`config.mk`:
```
export PLATFORM = asap7
export DESIGN_NAME = fifo_push_arbiter
export DESIGN_NICKNAME = d
export VERILOG_FILES = /design/src/rtl/fifo_push_arbiter.sv
export SDC_FILE = /design/constraint.sdc
export NUM_CORES = 1
export LEC_CHECK = 0
export BUFFER_PORTS_ARGS = -buffer_cell BUFx4_ASAP7_75t_R
export CORE_AREA = 1 1 7.6 7.8
export CORNER = BC
export DETAILED_ROUTE_END_ITERATION = 7
export DIE_AREA = 0 0 8.6 8.8
export GPL_TIMING_DRIVEN = 0
export PLACE_DENSITY = 0.61
export SLEW_MARGIN = 25
export SYNTH_ARGS = -nofsm -noshare
export SYNTH_HDL_FRONTEND = slang
export SYNTH_SLANG_ARGS = --single-unit
```
`constraint.sdc`:
```
# times in ps, capacitances in fF
create_clock -name CLK -period 255 [get_ports CLK]
set_input_delay 12.75 -clock CLK [delete_from_list [all_inputs] [get_ports CLK]]
set_output_delay 12.75 -clock CLK [all_outputs]
set_load 3 [all_outputs]
```
`src/rtl/fifo_push_arbiter.sv`:
```
// Round-robin arbiter that shares one fifo push port among N requesters, with registered outputs.
// Build macro FIFO_ARB_PRIO0_EN: requester 0 takes strict priority over the round-robin group.
module fifo_push_arbiter #(
  parameter int N = 4,
  parameter int W = 8
) (
  input  logic                 CLK,
  input  logic                 rst,
  input  logic [N-1:0]         req,
  input  logic [N*W-1:0]       data,
  output logic [N-1:0]         ack,
  input  logic                 fifo_full,
  input  logic                 fifo_error,
  output logic                 push_back,
  output logic [W-1:0]         data_in,
  output logic [$clog2(N)-1:0] grant_id,
  output logic                 halted
);
  localparam int IDW = $clog2(N);

  typedef enum logic [1:0] {IDLE, PUSH, HALT} state_t;

  state_t         state;
  logic           vld_p1;
  logic [N-1:0]   ack_p1;
  logic [W-1:0]   data_p1;
  logic [IDW-1:0] gid_p1;
  logic           halt_p1;

  logic [N-1:0]   rr_mask_p0;
  logic [IDW-1:0] win_p0;
  logic [W-1:0]   data_sel_p0;

  // First asserted request at or after last+1, wrapping; returns last when none is set.
  function automatic logic [IDW-1:0] rr_pick(input logic [N-1:0] r, input logic [IDW-1:0] last);
    logic [IDW-1:0] win;
    logic           found;
    int             idx;
    win   = last;
    found = 1'b0;
    for (int k = 1; k <= N; k++) begin
      idx = (int'(last) + k) % N;
      if (!found && r[idx]) begin
        win   = IDW'(idx);
        found = 1'b1;
      end
    end
    return win;
  endfunction

`ifdef FIFO_ARB_PRIO0_EN
  assign rr_mask_p0 = {{(N-1){1'b1}}, 1'b0};
  assign win_p0     = req[0] ? '0 : rr_pick(req & rr_mask_p0, gid_p1);
`else
  assign rr_mask_p0 = '1;
  assign win_p0     = rr_pick(req & rr_mask_p0, gid_p1);
`endif

  assign data_sel_p0 = data[int'(win_p0)*W +: W];

  // ---- stage p0 -> p1: arbitration decision registered onto the fifo push port ----
  always_ff @(posedge CLK) begin
    if (rst) begin
      state   <= IDLE;
      vld_p1  <= 1'b0;
      ack_p1  <= '0;
      data_p1 <= '0;
      gid_p1  <= IDW'(N-1);
      halt_p1 <= 1'b0;
    end else begin
      vld_p1 <= 1'b0;
      ack_p1 <= '0;
      case (state)
        IDLE: begin
          if (fifo_error) begin
            state   <= HALT;
            halt_p1 <= 1'b1;
          end else if ((|req) && !fifo_full) begin
            vld_p1  <= 1'b1;
            ack_p1  <= N'(1) << win_p0;
            data_p1 <= data_sel_p0;
            gid_p1  <= win_p0;
            state   <= PUSH;
          end
        end
        // Gap cycle: fifo_full and the acked requester's req both catch up here.
        PUSH: begin
          if (fifo_error) begin
            state   <= HALT;
            halt_p1 <= 1'b1;
          end else begin
            state <= IDLE;
          end
        end
        HALT: halt_p1 <= 1'b1;
        default: state <= IDLE;
      endcase
    end
  end

  assign push_back = vld_p1;
  assign ack       = ack_p1;
  assign data_in   = data_p1;
  assign grant_id  = gid_p1;
  assign halted    = halt_p1;
endmodule
```
== Word level (Yosys, flattened, before mapping) ==
Cells that the tools add are included.
Widths: inputs -> output; s select.
Storage, ports and cells
  register bits after elaboration: 18
  bits of input ports: 40
  logic and storage cells: 75
Cells by class
  add/subtract/negate cells: 4
  magnitude comparators: 4
  equality and inequality tests: 4
  shift-type cells: 2
  mux-type cells: 26
  bitwise operators: 8
  reductions and logical operators: 21
Operators by type and width (count)
  $shiftx 32x6->8: 1
  $lt 3x4->1 const B: 4
  $mux 2: 7
  $mux 1: 13
  $reduce_or 2->1: 5
  $bmux 1 s2: 4
  $reduce_or 4->1: 2
  $pmux 2 s3: 1
  $add 2x1->2 const B: 2
  $add 2x2->2 const B: 2
  $and 1x1->1 const A: 4
  $logic_and 1x1->1: 4
  $logic_not 1->1: 4
  $not 1->1: 4
  $reduce_and 2->1: 2
  $shl 1x2->4 const A: 1
  $ne 3x3->1 const B: 1
  $reduce_and 3->1: 1
  $reduce_or 3->1: 1
  $eq 2x1->1 const B: 1
  $eq 2x2->1 const B: 1
  $logic_not 2->1: 1
  $ne 2x1->1 const B: 1
  $pmux 1 s2: 1
  $reduce_bool 2->1: 1

== Longest topological paths before layout ==
  depth after elaboration: 17
  mapped depth: 8
  mapped depth without buffers: 6

== Least setup slack after synthesis ==
No wires, ideal clock.
  kind: register to register
  start: register gid_p1[1] (netlist: grant_id[1])
  end: register data_p1[1] (netlist: data_in[1])
  data arrival time: 189.2 ps
  setup slack: 50.7 ps
  cell stages (with the launch flop): 8
  buffers on the path: 1
  clock period less this slack: 204.3 ps
  path through: DFFHQNx1 > AND2x2 > AO32x1 > NOR2x1 > BUFx2 > AND2x2 > OA21x2 > OR3x1
Between the ends
  cells in the longest elaborated chain, start to end: 15
RTL lines
  start, declared: line 27  | logic [IDW-1:0] gid_p1;
  start signal, assigned: line 68  | gid_p1 <= IDW'(N-1);
  start signal, assigned: line 82  | gid_p1 <= win_p0;
  $add 2x1->2: line 42  | idx = (int'(last) + k) % N;
  $bmux 1 s2: line 43  | if (!found && r[idx]) begin
  $mux 1 (not written as such) (2 in series): line 43
  $mux 1: line 43
  $logic_not 1->1: line 43
  $logic_and 1x1->1: line 43
  $mux 1: line 43
  $logic_not 1->1: line 43
  $logic_and 1x1->1: line 43
  $mux 1: line 43
  $logic_not 1->1: line 43
  $logic_and 1x1->1: line 43
  $mux 2 (*): line 43
  $shiftx 32x6->8 (*): line 59  | assign data_sel_p0 = data[int'(win_p0)*W +: W];
  end signal, assigned: line 81  | data_p1 <= data_sel_p0;
  end, declared: line 26  | logic [W-1:0] data_p1;
Mark *: on every way between the ends. The rest lies on a longest branch, timed or not. The select of a mux whose other input is x is not followed.
A chain may end at the register's enable or synchronous reset.

== Worst setup path after layout ==
Same ends and word-level chain as after synthesis.

==> impl_metrics.toml <==
[cts]
cts_sinks = 18
root_buffer = "BUFx2"
numCtsBuffers = 3
clock_path_buffers = 2
cts_tree = "built"
ctsResizeCount = 0
holdBufCountCts = 0
post-cts-setup-buffers = 0
clk_pin_slew_ps = 25
h-tree-depth = 1
clkLatencyLatePin_ps = 34

[floorplanning]
dieArea_sq_um = 75.7
ios = 56
fp.dieH_um = 8.80
start_util_pct = 34.8
core_sq_um = 42.3
die_x_um = 8.60
rows = 24

[timing]
grt_setup_unrepaired = "no"
period_share_pct = 83.8
fin_crit_ps = 214
slew_headroom_pct = 81.9
final.setup.tns_ps = 0
final.setup.worst_slack_ps = 41.3
fmax_mhz = 4680
tightest_slew_ps = 57.9
finClkSkew_ps = 2.53
finalMaxSlewViolations = 0
setup_viol = 0
hold_viol = 0

[worst_setup_path]
worstRegToRegCells = 7
slowest_delay_ps = 58
crit_path_end_kind = "flip-flop"
critPathKind = "flip-flop to flip-flop"
worst-path-stages = 7
required_ps = 284
worst_path_max_delay_cell = "DFFHQNx1"
start_kind = "flip-flop"
crit_fanout = 10
cp_cell_sequence = "AND2x2 -> AO32x1 -> NOR2x1 -> BUFx2 -> AND2x2 -> OA21x2 -> OR3x1"
arrival_ps = 243
path_common_cell = "AND2x2"
crit_family = "simple AND/OR/NAND/NOR gates"
critical_path_buf_inv_count = 1

[pwr]
power_per_cell_area_nw_per_um2 = 12400
irDropWorstVdd_mv = 2.12
p_total_w = 0.000274
leakage_nw = 15.4

[logic_synthesis]
synth_cell_type_count = 27
postSynthAreaPerCell_sq_um = 0.121
ys_seq_area_share_pct = 35.6
synth_comb_area_leader = "simple AND/OR/NAND/NOR gates"
synth-compound-area-share_pct = 21.4
ys_warn_count = 1
yosys.area_share.adder_pct = 0
syn_nets = 162
ys_ff_latch = 18
synth.top_cell.area_share_pct = 35.6
ys_top_cells_by_area = "DFFHQNx1 36%, AND3x1 10%, AND2x2 9.5%, AO32x1 6.3%, INVx1 5.6%"
synth_xor_area_share_pct = 0
synth_area_sq_um = 14.7
synth_simple_gate_area_share_pct = 31.7
synth_cells = 122
synth_area_leader_cell = "DFFHQNx1"

[final_layout]
final_core_util_pct = 52.1
nets = 222
design_area_sq_um = 22.1
multiInputGateArea_sq_um = 7.81
antenna_cells = 0
area_growth_pct = 49.9
fillers = 226
final-seq-area_sq_um = 5.25
drive_gt1_share_pct = 51.9

[place]
gp_congestion = 0.494
hpwl_um = 298
portBuffers = 55
postPlaceCellArea_sq_um = 21.7
dp_slack_ps = 38.4

[hold_path]
hold-path-cell-count = 3
hold_path_class = "input pin to flip-flop"

[drt]
ant_nets = 0
vias_per_cell = 5.56
routedWlPerCell_um = 1.58
dr_wl_m3_um = 155
firstDrtPassIters = 2
route.m4.wl_um = 29
wl_m2_um = 156
drt-total-wl_um = 361
vias = 1273
drt_iter0_drc = 5
post-route-drc-count = 0

[run]
cap_violations = 0

[global_routing]
grt_pass1_vias = 1359
grt_max_degree = 11
grt_pass1_wl_um = 608
track_usage_pct = 6.25
grt-ovfl-total = 0

[run_status]
status = "complete, no violations"
## final timing paths
| path | slack, ps | startpoint | endpoint |
|---|---|---|---|
| max | 41 | grant_id[1]$_SDFFE_PP1P_ | data_in[1]$_SDFFE_PP0P_ |
| min | 5 | rst | halted$_SDFFE_PP0P_ |
| min reg2reg | 46 | halted$_SDFFE_PP0P_ | halted$_SDFFE_PP0P_ |
| max reg2reg | 41 | grant_id[1]$_SDFFE_PP1P_ | data_in[1]$_SDFFE_PP0P_ |
## sequential cells by signal, summed over array words and instances, names as in the netlist
signal,cells
halted,1
ack,4
data_in,8
push_back,1
state,2
grant_id,2
## through the flow
step	hold slack [ps]	cells
3_3_place_gp	42.7	225
2_1_floorplan	23.3	122
5_1_grt	4.33	229
4_1_cts	4.51	229
3_5_place_dp	43.4	225
6_report	4.89	229
## final cells by class
cell class / count / share of cell area [%]
clock buffer: 4 / 1.52
tap: 48 / 6.34
sequential: 18 / 23.8
buffer: 6 / 3.04
inverter: 21 / 4.49
timing repair buffer: 55 / 25.4
multi-input combinational: 77 / 35.4
## cell usage after synthesis, drive strengths merged
master  number
BUF          6
OR2          1
AND3        18
NOR2         3
AOI21        3
AO22         4
AND2        17
DFFHQN      18
OA21         3
AND4         1
OAI21        1
AO32         8
AND5         2
AO21         4
NAND2        1
INV         21
OR3          4
AOI221       1
OR4          4
AO221        2
## worst min-delay path, stage by stage
cell and delay, ps:
BUFx4 15, INVx1 8, AO21x1 15
## cell families (layout without fill, tap and decap cells)
group / count (synthesis) / count (layout)
AND/OR/NAND/NOR: 51 / 51
buffers and inverters: 27 / 86
flip-flops: 18 / 18
AO/OA/AOI/OAI: 26 / 26
## report_power, final
part,internal (W),switching [W]
clock,0.0000254,0.0000353
sequential,0.000115,0.00000344
combinational,0.0000549,0.0000397
## per-layer routing
layer	global-route usage, %	share of wire, %
M2	13.9	43
M3	11.6	43
M4	2.47	8.0
M5	2.59	5.5
M6	0	0
M7	0	0
## layout by cell type, fill, tap and decap left out, drive strengths merged
master,instances
AND2,17
AND3,18
AND4,1
AND5,2
AO21,4
AO22,4
AO221,2
AO32,8
AOI21,3
AOI221,1
BUF,65
DFFHQN,18
INV,21
NAND2,1
NOR2,3
OA21,3
OAI21,1
OR2,1
OR3,4
OR4,4
(Power assumes the default switching activity.)
